File: src/rtl/mem_port_arbiter.sv
// mem_port_arbiter: shares one burst-oriented memory port between the I-cache
// line fill, D-cache line fill and D-cache line writeback request ports.
// Each grant runs a command phase, then a BURST_LEN-beat data phase, and only
// one transaction is ever outstanding.
// Build option: define ARB_ROUND_ROBIN_EN to replace the fixed
// dc_wr > dc_rd > ic priority with a rotating grant pointer.
module mem_port_arbiter #(
    parameter int ADDR_WIDTH = 26,
    parameter int DATA_WIDTH = 32,
    parameter int BURST_LEN  = 4
) (
    input  logic                  clk,
    input  logic                  rst_n,
    input  logic                  ic_req_valid,
    input  logic [ADDR_WIDTH-1:0] ic_req_addr,
    output logic                  ic_req_ready,
    output logic [DATA_WIDTH-1:0] ic_rdata,
    output logic                  ic_rdata_valid,
    input  logic                  dc_rd_req_valid,
    input  logic [ADDR_WIDTH-1:0] dc_rd_req_addr,
    output logic                  dc_rd_req_ready,
    output logic [DATA_WIDTH-1:0] dc_rdata,
    output logic                  dc_rdata_valid,
    input  logic                  dc_wr_req_valid,
    input  logic [ADDR_WIDTH-1:0] dc_wr_req_addr,
    output logic                  dc_wr_req_ready,
    input  logic [DATA_WIDTH-1:0] dc_wr_data,
    input  logic                  dc_wr_data_valid,
    output logic                  dc_wr_data_ready,
    output logic                  mem_cmd_valid,
    input  logic                  mem_cmd_ready,
    output logic                  mem_cmd_write,
    output logic [ADDR_WIDTH-1:0] mem_cmd_addr,
    output logic [DATA_WIDTH-1:0] mem_wdata,
    output logic                  mem_wdata_valid,
    input  logic                  mem_wdata_ready,
    input  logic [DATA_WIDTH-1:0] mem_rdata,
    input  logic                  mem_rdata_valid
);

    localparam int CNT_W       = $clog2(BURST_LEN) + 1;
    localparam int LINE_OFFS_W = $clog2((DATA_WIDTH / 8) * BURST_LEN);
    localparam logic [CNT_W-1:0]      LAST_BEAT = CNT_W'(BURST_LEN - 1);
    localparam logic [ADDR_WIDTH-1:0] LINE_MASK = ~(ADDR_WIDTH'((1 << LINE_OFFS_W) - 1));

    typedef enum logic [1:0] {
        IDLE     = 2'd0,
        CMD      = 2'd1,
        RD_BURST = 2'd2,
        WR_BURST = 2'd3
    } state_t;

    typedef enum logic {
        OWN_IC = 1'b0,
        OWN_DC = 1'b1
    } owner_t;

    state_t                state_q, state_d;
    owner_t                owner_q, owner_d;
    logic                  cmd_write_q, cmd_write_d;
    logic [ADDR_WIDTH-1:0] cmd_addr_q, cmd_addr_d;
    logic [CNT_W-1:0]      cnt_q, cnt_d;

    // One-hot grant: bit 0 = dc_wr, bit 1 = dc_rd, bit 2 = ic.
    logic [2:0]            gnt;
    logic [ADDR_WIDTH-1:0] sel_addr;

`ifdef ARB_ROUND_ROBIN_EN
    // Pointer names the requester checked first: 0 = dc_wr, 1 = dc_rd, 2 = ic.
    logic [1:0] rr_q, rr_d;

    // Pick the first valid requester at or after the rotating pointer.
    always_comb begin
        gnt = 3'b000;
        if (rst_n && state_q == IDLE) begin
            case (rr_q)
                2'd1: begin
                    if (dc_rd_req_valid)      gnt = 3'b010;
                    else if (ic_req_valid)    gnt = 3'b100;
                    else if (dc_wr_req_valid) gnt = 3'b001;
                end
                2'd2: begin
                    if (ic_req_valid)         gnt = 3'b100;
                    else if (dc_wr_req_valid) gnt = 3'b001;
                    else if (dc_rd_req_valid) gnt = 3'b010;
                end
                default: begin
                    if (dc_wr_req_valid)      gnt = 3'b001;
                    else if (dc_rd_req_valid) gnt = 3'b010;
                    else if (ic_req_valid)    gnt = 3'b100;
                end
            endcase
        end
    end

    // Advance the pointer to the requester following the winner.
    always_comb begin
        rr_d = rr_q;
        if (gnt[0])      rr_d = 2'd1;
        else if (gnt[1]) rr_d = 2'd2;
        else if (gnt[2]) rr_d = 2'd0;
    end

    // Pointer register, restarting at dc_wr.
    always_ff @(posedge clk or negedge rst_n) begin
        if (!rst_n) rr_q <= 2'd0;
        else        rr_q <= rr_d;
    end
`else
    // Fixed priority: writeback first, then D-cache fill, then I-cache fill.
    always_comb begin
        gnt = 3'b000;
        if (rst_n && state_q == IDLE) begin
            if (dc_wr_req_valid)      gnt = 3'b001;
            else if (dc_rd_req_valid) gnt = 3'b010;
            else if (ic_req_valid)    gnt = 3'b100;
        end
    end
`endif

    // Address of the winning requester, before line alignment.
    always_comb begin
        sel_addr = ic_req_addr;
        if (gnt[0])      sel_addr = dc_wr_req_addr;
        else if (gnt[1]) sel_addr = dc_rd_req_addr;
    end

    // Transaction sequencing and routing of command, read and write beats.
    always_comb begin
        state_d          = state_q;
        owner_d          = owner_q;
        cmd_write_d      = cmd_write_q;
        cmd_addr_d       = cmd_addr_q;
        cnt_d            = cnt_q;
        ic_req_ready     = gnt[2];
        dc_rd_req_ready  = gnt[1];
        dc_wr_req_ready  = gnt[0];
        ic_rdata         = '0;
        ic_rdata_valid   = 1'b0;
        dc_rdata         = '0;
        dc_rdata_valid   = 1'b0;
        dc_wr_data_ready = 1'b0;
        mem_cmd_valid    = 1'b0;
        mem_cmd_write    = 1'b0;
        mem_cmd_addr     = '0;
        mem_wdata        = '0;
        mem_wdata_valid  = 1'b0;
        unique case (state_q)
            IDLE: begin
                if (|gnt) begin
                    state_d     = CMD;
                    cmd_write_d = gnt[0];
                    owner_d     = gnt[2] ? OWN_IC : OWN_DC;
                    cmd_addr_d  = sel_addr & LINE_MASK;
                end
            end
            CMD: begin
                mem_cmd_valid = 1'b1;
                mem_cmd_write = cmd_write_q;
                mem_cmd_addr  = cmd_addr_q;
                if (mem_cmd_ready) begin
                    state_d = cmd_write_q ? WR_BURST : RD_BURST;
                    cnt_d   = '0;
                end
            end
            RD_BURST: begin
                if (owner_q == OWN_IC) begin
                    ic_rdata       = mem_rdata;
                    ic_rdata_valid = mem_rdata_valid;
                end else begin
                    dc_rdata       = mem_rdata;
                    dc_rdata_valid = mem_rdata_valid;
                end
                if (mem_rdata_valid) begin
                    cnt_d = cnt_q + 1'b1;
                    if (cnt_q == LAST_BEAT) state_d = IDLE;
                end
            end
            WR_BURST: begin
                mem_wdata        = dc_wr_data;
                mem_wdata_valid  = dc_wr_data_valid;
                dc_wr_data_ready = mem_wdata_ready;
                if (dc_wr_data_valid && mem_wdata_ready) begin
                    cnt_d = cnt_q + 1'b1;
                    if (cnt_q == LAST_BEAT) state_d = IDLE;
                end
            end
        endcase
    end

    // State and transaction registers; reset abandons any in-flight burst.
    always_ff @(posedge clk or negedge rst_n) begin
        if (!rst_n) begin
            state_q     <= IDLE;
            owner_q     <= OWN_IC;
            cmd_write_q <= 1'b0;
            cmd_addr_q  <= '0;
            cnt_q       <= '0;
        end else begin
            state_q     <= state_d;
            owner_q     <= owner_d;
            cmd_write_q <= cmd_write_d;
            cmd_addr_q  <= cmd_addr_d;
            cnt_q       <= cnt_d;
        end
    end

    // Memory must never return read beats unless a read burst is open.
    assert property (@(posedge clk) disable iff (!rst_n)
                     !(mem_rdata_valid && state_q != RD_BURST));

endmodule

File: config.mk
export PLATFORM = ihp-sg13g2
export DESIGN_NAME = mem_port_arbiter
export DESIGN_NICKNAME = d
export VERILOG_FILES = /design/src/rtl/mem_port_arbiter.sv
export SDC_FILE = /design/constraint.sdc
export NUM_CORES = 1
export LEC_CHECK = 0
export BUFFER_PORTS_ARGS = -buffer_cell sg13g2_buf_4
export CAP_MARGIN = 20
export CORE_UTILIZATION = 43
export CTS_CLUSTER_DIAMETER = 50
export DETAILED_ROUTE_END_ITERATION = 10
export GPL_ROUTABILITY_DRIVEN = 0
export PLACE_DENSITY = 0.89
export SYNTH_ARGS = -nofsm -noshare
export SYNTH_HDL_FRONTEND = slang
export SYNTH_SLANG_ARGS = --single-unit
export TNS_END_PERCENT = 5
File: constraint.sdc
create_clock -name clk -period 2.36 [get_ports clk]
set_input_delay 0.118 -clock clk [delete_from_list [all_inputs] [get_ports clk]]
set_output_delay 0.118 -clock clk [all_outputs]
set_load 0.05 [all_outputs]
==> Word level (Yosys, flattened, before mapping) <==
Index checks and enable logic that the tools add are counted.
{ "totals": {"regBits": 29, "input_bits": 151, "out_inout_bits": 131, "word_cells": 54} }
{ "op_classes": {"n_addsub": 1, "n_eq_ne": 8, "n_mux": 32, "n_reduce_logical": 8} }
{ "ops": {"columns": ["cell", "count"], "rows": [
  ["32-bit two-way mux", 5],
  ["26-bit two-way mux", 3],
  ["3-bit two-way mux", 7],
  ["1-bit two-way mux", 10],
  ["2-bit two-way mux", 5],
  ["3-bit case mux with 3 select lines", 1],
  ["2-bit case mux with 4 select lines", 1],
  ["4-bit AND reduction", 2],
  ["2-bit != test (second input constant)", 3],
  ["2-bit == test (second input constant)", 2],
  ["3-bit by 1-bit adder with 3-bit output (second input constant)", 1],
  ["3-bit by 2-bit == test with 1-bit output (second input constant)", 1],
  ["3-bit nonzero test", 1],
  ["3-bit OR reduction", 1],
  ["2-bit by 1-bit == test with 1-bit output (second input constant)", 1],
  ["1-bit logical AND", 2],
  ["2-bit logical NOT", 1],
  ["2-bit by 1-bit != test with 1-bit output (second input constant)", 1],
  ["2-bit AND reduction", 1]
]} }

==> Longest topological paths before layout <==
Gate-level depths: netlist of run 1.
{ "depth": {"word_depth": 7, "ltp_mapped": 7, "ltp_nobuf": 4} }

==> Worst setup path after synthesis of run 1 <==
Ideal clock, no wire load.
{ "synth_path": {"path_kind": "register to output", "from": "register state_q[0]", "to": "output ic_req_ready", "t_arrival_ps": 1099, "setup_slack_ps": 1143, "stages_incl_launch_ff": 6, "path_cell_list": "dfrbpq_1 buf_16 or2_1 nor2_2 nand2_1 nor3_1"} }
{ "synth_between": {"elab_chain_cells": 3} }
{ "synth_lines": {"columns": ["item", "line", "rtl"], "rows": [
  ["from (decl)", "58", "state_t state_q, state_d;"],
  ["from (signal assigned)", "200", "state_q <= state_d;"],
  ["2-bit logical NOT", "113", "if (rst_n && state_q == IDLE) begin"],
  ["1-bit logical AND", "113", null],
  ["3-bit two-way mux", "113", null],
  ["to (decl)", "16", "output logic ic_req_ready,"]
]} }
No other way between the ends.

==> Final worst setup path of run 1 <==
{ "layout_path": {"from": "register state_q[1]", "to": "output ic_rdata[11]"} }
{ "layout_between": {"elab_chain_cells": 2} }
{ "layout_lines": {"columns": ["item", "line", "rtl"], "rows": [
  ["2-bit == test", "148", "unique case (state_q)"],
  ["32-bit two-way mux", "148", null],
  ["to (decl)", "17", "output logic [DATA_WIDTH-1:0] ic_rdata,"]
]} }
No other way between the ends.

==> run_results.csv, run 1 <==
group,metric,value,unit
power,max-vdd-ir-drop,4890,uV
route,first_pass_iters,4,
synth,yosys_warnings,1,
synth,netlist_instances,349,
synth,synth_area_per_cell,13.1,um2
route,residual_drc,0,
synth,ys.flop_type,"sg13g2_dfrbpq_1",
synth,netlist-cell-type-count,26,
cells_and_area,area_growth_syn_to_layout,83.3,%
place,detailedPlace.worstSlack,0.972,ns
cts,post_cts.repair.setup_buffers,0,
synth,ys_seq_area_frac,0.310,
cells_and_area,fraction_of_final_layout_cells_with_drive_strength_greater_than_1,0.436,
cells_and_area,nets,783,
cts,cts-buffers-inserted,9,
floorplan,core_area,10100,um2
cells_and_area,insertedDiodeCount,0,
grt,first_global_vias,3369,
floorplan,ioPinCount,282,
route,wirelength,18.6,mm
cts,post_cts_resized,0,
place,placed_cells,621,
grt,global_route.usage.metal2,0.321,
worst_setup_path,crit_chain,"nor2b_1 -> nor2b_1 -> buf_1 -> buf_1 -> and2_1 -> buf_4",
timing,setup_viol,0,
timing,fin_crit,1.60,ns
floorplan,well_tap_count,0,
place,placedInstanceArea,8250,um2
route,metal3RoutedLength,8.84,mm
synth,synth_top_area_cell,"sg13g2_dfrbpq_1",
route,drtIter0Drc,264,
route,metal2_wl,9.22,mm
cts,hold_buf_cts,0,
hold_path,hold_class,"primary input to flop",
worst_setup_path,critical-path-slowest-cell,"sg13g2_nor2b_1",
timing,setup_slack,0.758,ns
cts,clock_sink_count,29,
synth,synthesis_stage_register_bit_count,29,
grt,metal4_demand_to_capacity_share_in_global_routing,0.00244,
synth,synth-compound-area-share,0.220,
timing,rsz_0062_raised_after_global_routing,"false",
floorplan,dieHeight,138,um
power,power_density_of_the_placed_cells,468,nW/um2
floorplan,starting_density_of_the_core,0.454,
worst_setup_path,cp.arrival,1.48,ns
worst_setup_path,critical-path-max-stage-delay,0.26,ns
worst_setup_path,worst-path-max-fanout,8,
route,final_antenna_net_count,0,
timing,report.final.hold_viol_count,0,
cts,clock_tree_from_tritoncts,"built",
synth,synthDominantCellAreaShare,0.310,
cells_and_area,design_area_final,8400,um2
timing,final_min_period_over_clock_period,0.679,
synth,synth-simple-area-share,0.343,
timing,worst_pin_slew,0.376,ns
cells_and_area,post_layout_nonfiller_instances,633,
synth,synth.mux.area_fraction,0.00792,
outcome,run_status,"finished clean",
synth,synthMostInstantiatedCell,"sg13g2_and2_1",
synth,synth_comb_area_leader,"simple AND/OR/NAND/NOR gates",
route,vias_per_cell,5.41,
grt,gr-usage-all-layers,0.130,
synth,synth_area,4580,um2
place,place.detailed.hpwl,16.8,mm
grt,pin_count_of_the_biggest_net_entering_global_routing,9,
route,drt-wirelength-per-cell,29.4,um
cells_and_area,fillers,434,
synth,synthTopCellsByArea,"sg13g2_dfrbpq_1 (31%), sg13g2_and2_1 (25%), sg13g2_o21ai_1 (9.1%), sg13g2_a21o_1 (7.5%), sg13g2_a22oi_1 (5.2%)",
timing,fanout_violations,0,
route,detailroute.via_count,3427,
timing,clock.fmax,0.624,GHz
timing,slew-limit-headroom,0.850,
worst_setup_path,critical_path.endpoint_type,"output port",
route,metal4WireLength,557,um
cells_and_area,post-route-util,0.832,
worst_setup_path,cp-start-kind,"flop",
grt,antenna_found_initial,0,
floorplan,design.die.area,19100,um2
worst_setup_path,critical_path.reg2reg.endpoint,"cmd_addr_q[14]$_DFFE_PN0P_",
synth,yosys.area_share.xor_xnor,0,
worst_setup_path,r2r-start,"state_q[1]$_DFFE_PN0P_",
grt,grt_most_used_layer,"Metal2",
floorplan,die-width,138,um
hold_path,min-delay-start,"mem_cmd_ready",
worst_setup_path,reg2reg_setup_slack,0.94,ns
grt,grt_pass1_wl,26.9,mm
floorplan,row_count,26,
power,p_total,3.93,mW
timing,worst_clock_skew,0.00248,ns
power,cellLeakagePower,199,nW
cts,cell_at_the_root_of_the_clock_tree,"sg13g2_buf_4",
cts,htree_num_levels,3,
worst_setup_path,critical_path_class,"flop to output port",
hold_path,hold_depth,3,
synth,synth_commonest_cells,"sg13g2_and2_1 (127), sg13g2_o21ai_1 (46), sg13g2_dfrbpq_1 (29)",
worst_setup_path,critical_path_required,2.24,ns
flow_run,cap_viol_max_count,0,
timing,setup-tns-final,0,ns
cts,clock_tree.buffer_depth,2,
grt,global_routing_metal3_resource_utilization,0.209,
cts,clkSlewWorstSetupHoldPaths,0.04,ns
cts,clk-insertion-delay-late,0.21,ns
hold_path,hold_end,"state_q[1]$_DFFE_PN0P_",
grt,grt.overflow.total,0,
place,buffer_ports.inserted,265,
timing,final.hold.worst_slack,0.105,ns
timing,drv_slew,0,
worst_setup_path,ff2ff_path_depth,6,
metal layers:
metal / share of wire / vias up
Metal5: 0 / -
Metal2: 0.50 / 1588
Metal4: 0.030 / 0
Metal1: - / 1738
Metal3: 0.47 / 101
cell usage in the layout, fill, tap and decap left out:
cell,count
sg13g2_a21o_1,27
sg13g2_a21oi_1,1
sg13g2_a22oi_1,22
sg13g2_and2_1,127
sg13g2_and3_1,1
sg13g2_and4_1,1
sg13g2_buf_1,44
sg13g2_buf_4,274
sg13g2_dfrbpq_1,29
sg13g2_inv_1,7
sg13g2_mux2_1,2
sg13g2_nand2_1,26
sg13g2_nand2b_1,2
sg13g2_nand3_1,6
sg13g2_nand4_1,1
sg13g2_nor2_1,3
sg13g2_nor2_2,2
sg13g2_nor2b_1,3
sg13g2_nor3_1,3
sg13g2_o21ai_1,46
sg13g2_or2_1,1
sg13g2_or3_1,1
sg13g2_tielo,4
registers in the layout, indices dropped and copies added, names as in the netlist:
register,cells
cmd_addr_q,22
cmd_write_q,1
cnt_q,3
owner_q,1
state_q,2
final cells by class:
class | instances | area, um2 | share of cell area
inverter | 4 | 21.8 | 0.00259
clock buffer | 9 | 131 | 0.0156
sequential | 29 | 1420 | 0.169
timing repair buffer | 309 | 4170 | 0.496
tie | 4 | 29.0 | 0.00346
clock inverter | 3 | 16.3 | 0.00194
multi-input combinational | 275 | 2620 | 0.311
critical path: cells and delay by family, from the launching register on:
kind,cells,cell delay (ns)
simple gates,3,0.55
buf+inv,3,0.49
flops,1,0.23
logic make-up after synthesis:
family                 count (synthesis)
other                                  1
DFF                                   29
buffers and inverters                 44
AOI/OAI and AO/OA                     96
muxes                                  2
and+or+nand+nor                      177
power breakdown:
part,internal [mW],total [mW],switching [mW]
clock network,0.143,0.259,0.116
logic,0.991,2.58,1.59
registers,1.00,1.09,0.0858
total,2.14,3.93,1.79
worst max-delay path by stage:
stage | from | end | slack, ns | depth (start not counted)
final | state_q[1]$_DFFE_PN0P_ | ic_rdata[11] | 0.76 | 6
after global routing | state_q[1]$_DFFE_PN0P_ | ic_rdata[11] | 0.63 | 6
after CTS | state_q[1]$_DFFE_PN0P_ | ic_rdata[11] | 0.74 | 6
after detailed placement | state_q[1]$_DFFE_PN0P_ | cmd_addr_q[14]$_DFFE_PN0P_ | 0.97 | 6
after global placement | state_q[1]$_DFFE_PN0P_ | cmd_addr_q[4]$_DFFE_PN0P_ | 1.00 | 6
after floorplan | state_q[0]$_DFFE_PN0P_ | ic_req_ready | 1.14 | 5
Note: power is estimated with default switching activity, not from simulation.
==> inputs of run 2 (changes only) <==
--- a/config.mk
+++ b/config.mk
@@ -7,11 +7,11 @@
 export LEC_CHECK = 0
 export BUFFER_PORTS_ARGS = -buffer_cell sg13g2_buf_4
 export CAP_MARGIN = 20
-export CORE_UTILIZATION = 43
+export CORE_UTILIZATION = 36
 export CTS_CLUSTER_DIAMETER = 50
 export DETAILED_ROUTE_END_ITERATION = 10
 export GPL_ROUTABILITY_DRIVEN = 0
-export PLACE_DENSITY = 0.89
+export PLACE_DENSITY = 0.79
 export SYNTH_ARGS = -nofsm -noshare
 export SYNTH_HDL_FRONTEND = slang
 export SYNTH_SLANG_ARGS = --single-unit
==> constraint.sdc (replaced) <==
create_clock -name clk -period 1.43 [get_ports clk]
set_input_delay 0.0715 -clock clk [delete_from_list [all_inputs] [get_ports clk]]
set_output_delay 0.0715 -clock clk [all_outputs]
set_load 0.05 [all_outputs]
==> run 2 against run 1 <==
  * Register-to-register slack got worse by 0.70 ns
  * Cell count rose by 1.6%
  * Sequential share of layout area fell by 0.17 points
  * Routed wire length fell by 1.1%
  * Sequential cell count did not move
  * Clock power rose by 66%
==> run_results.csv, run 2 (synthesis gave the netlist of run 1 again) <==
group,metric,value,unit
worst_setup_path,cp.arrival,1.23,ns
route,drt-wirelength-per-cell,28.6,um
timing,final_min_period_over_clock_period,0.908,
worst_setup_path,critical_path.endpoint_type,"output port",
worst_setup_path,worstSetupStartpoint,"state_q[1]$_DFFE_PN0P_",
cells_and_area,multi_input_comb_area,2620,um2
worst_setup_path,critPathMostFrequentCell,"sg13g2_and2_1",
outcome,run_status,"finished clean",
timing,slew-limit-headroom,0.860,
cells_and_area,fraction_of_final_layout_cells_with_drive_strength_greater_than_1,0.445,
worst_setup_path,worst-path-max-fanout,8,
timing,rsz_0062_raised_after_global_routing,"false",
worst_setup_path,critical_path_required,1.36,ns
cts,cts-buffers-inserted,9,
cts,clk-insertion-delay-late,0.21,ns
worst_setup_path,cp-start-kind,"flop",
grt,first_global_vias,3366,
route,wirelength,18.4,mm
cells_and_area,leading_cell_types_in_the_layout_fill_and_taps_excluded,"sg13g2_buf_4 (274), sg13g2_and2_1 (127), sg13g2_buf_1 (47)",
flow_run,cap_viol_max_count,0,
route,vias_per_cell,5.19,
route,drtIter0Drc,177,
worst_setup_path,r2r-start,"state_q[0]$_DFFE_PN0P_",
worst_setup_path,critical-path-slowest-cell,"sg13g2_dfrbpq_2",
place,place.detailed.hpwl,16.7,mm
grt,grt.overflow.total,0,
cts,hold_buf_cts,0,
floorplan,core_area,12300,um2
floorplan,starting_density_of_the_core,0.372,
timing,worst_clock_skew,0.00585,ns
floorplan,dieHeight,148,um
cts,htree_num_levels,3,
route,residual_drc,0,
power,max-vdd-ir-drop,23200,uV
power,power_density_of_the_placed_cells,768,nW/um2
timing,drv_slew,0,
cells_and_area,ff_latch_area,1420,um2
cts,clkSlewWorstSetupHoldPaths,0.04,ns
cells_and_area,largest_register_ffs,22,
hold_path,min-delay-start,"mem_cmd_ready",
cts,cell_at_the_root_of_the_clock_tree,"sg13g2_buf_4",
place,buffer_ports.inserted,265,
timing,worst_pin_slew,0.350,ns
floorplan,die-width,148,um
power,cellLeakagePower,324,nW
timing,clock.fmax,0.770,GHz
timing,report.final.hold_viol_count,0,
cells_and_area,top_regs,"cmd_addr_q (22), cnt_q (3), state_q (2)",
worst_setup_path,critPathTopFamily,"simple AND/OR/NAND/NOR gates",
floorplan,well_tap_count,0,
route,first_pass_iters,7,
worst_setup_path,crit_chain,"nor2b_2 -> and2_1 -> buf_1 -> and2_1 -> buf_4",
timing,fanout_violations,0,
timing,setup-tns-final,0,ns
cells_and_area,regMostFlops,"cmd_addr_q",
cells_and_area,fillers,635,
route,detailroute.via_count,3337,
grt,pin_count_of_the_biggest_net_entering_global_routing,9,
worst_setup_path,critical_path_class,"flop to output port",
cts,clock_sink_count,29,
worst_setup_path,critical_path.n_buffers_inverters,2,
floorplan,row_count,29,
floorplan,design.die.area,21900,um2
cts,clock_tree.buffer_depth,2,
cells_and_area,insertedDiodeCount,0,
hold_path,hold_class,"primary input to flop",
worst_setup_path,critical-path-max-stage-delay,0.23,ns
grt,grt_pass1_wl,26.4,mm
grt,antenna_found_initial,0,
timing,setup_viol,0,
cells_and_area,layout.cells.most_common,"sg13g2_buf_4",
cells_and_area,area_growth_syn_to_layout,85.4,%
cts,post_cts.repair.setup_buffers,0,
cts,clock_tree_from_tritoncts,"built",
floorplan,ioPinCount,282,
cells_and_area,nets,793,
timing,fin_crit,1.30,ns
grt,gr-usage-all-layers,0.110,
cells_and_area,post-route-util,0.690,
route,final_antenna_net_count,0,
==> run 2: layout make-up <==
cell class / instances / area share
timing repair buffer: 319 / 0.500
multi-input combinational: 275 / 0.309
sequential: 29 / 0.167
clock buffer: 9 / 0.0154
tie: 4 / 0.00342
inverter: 4 / 0.00256
clock inverter: 3 / 0.00192
==> run 2: repair_timing <==
action / CTS / global route
setup endpoints to repair: 7 / 44
gates resized for setup: 1 / 3
gates cloned: 0 / 0
==> run 2: worst paths after layout <==
check,end,slack [ns],depth (start not counted)
worst min register to register,cmd_addr_q[4]$_DFFE_PN0P_,0.28,2
worst max-delay path,dc_rdata[20],0.13,5
worst max register to register,cmd_addr_q[23]$_DFFE_PN0P_,0.24,6
min in group asynchronous,cmd_addr_q[25]$_DFFE_PN0P_,0.29,2
max in group asynchronous,cmd_addr_q[7]$_DFFE_PN0P_,0.84,3
worst min-delay path,state_q[1]$_DFFE_PN0P_,0.05,3
==> run 2: tightest hold or removal path, cell delays in order <==
cell and delay [ns]:
sg13g2_buf_4 0.06, sg13g2_a21oi_1 0.07, sg13g2_nor2_1 0.03
==> run 2: report_power, final <==
| part | switching (mW) | internal, mW |
|---|---|---|
| clock network | 0.193 | 0.236 |
| logic | 2.61 | 1.68 |
| registers | 0.148 | 1.66 |
==> run 2: per-layer routing <==
metal	routed length (um)	track usage
Metal5	0	0
Metal4	424	0.00148
Metal3	8910	0.181
Metal2	9090	0.268
==> run 2: per-stage QoR <==
stage                     instance area, um2  setup WS (ns)  std cells  hold slack [ns]  total power [mW]
after global placement                  8340          0.256        631            0.273              6.01
after detailed placement                8340          0.210        631            0.274              6.09
after global routing                    8500         0.0123        643           0.0558              6.84
after floorplan                         4600          0.259        352            0.169              4.52
after CTS                               8490         0.0135        643           0.0468              6.54
final                                   8500          0.132        643           0.0532              6.52
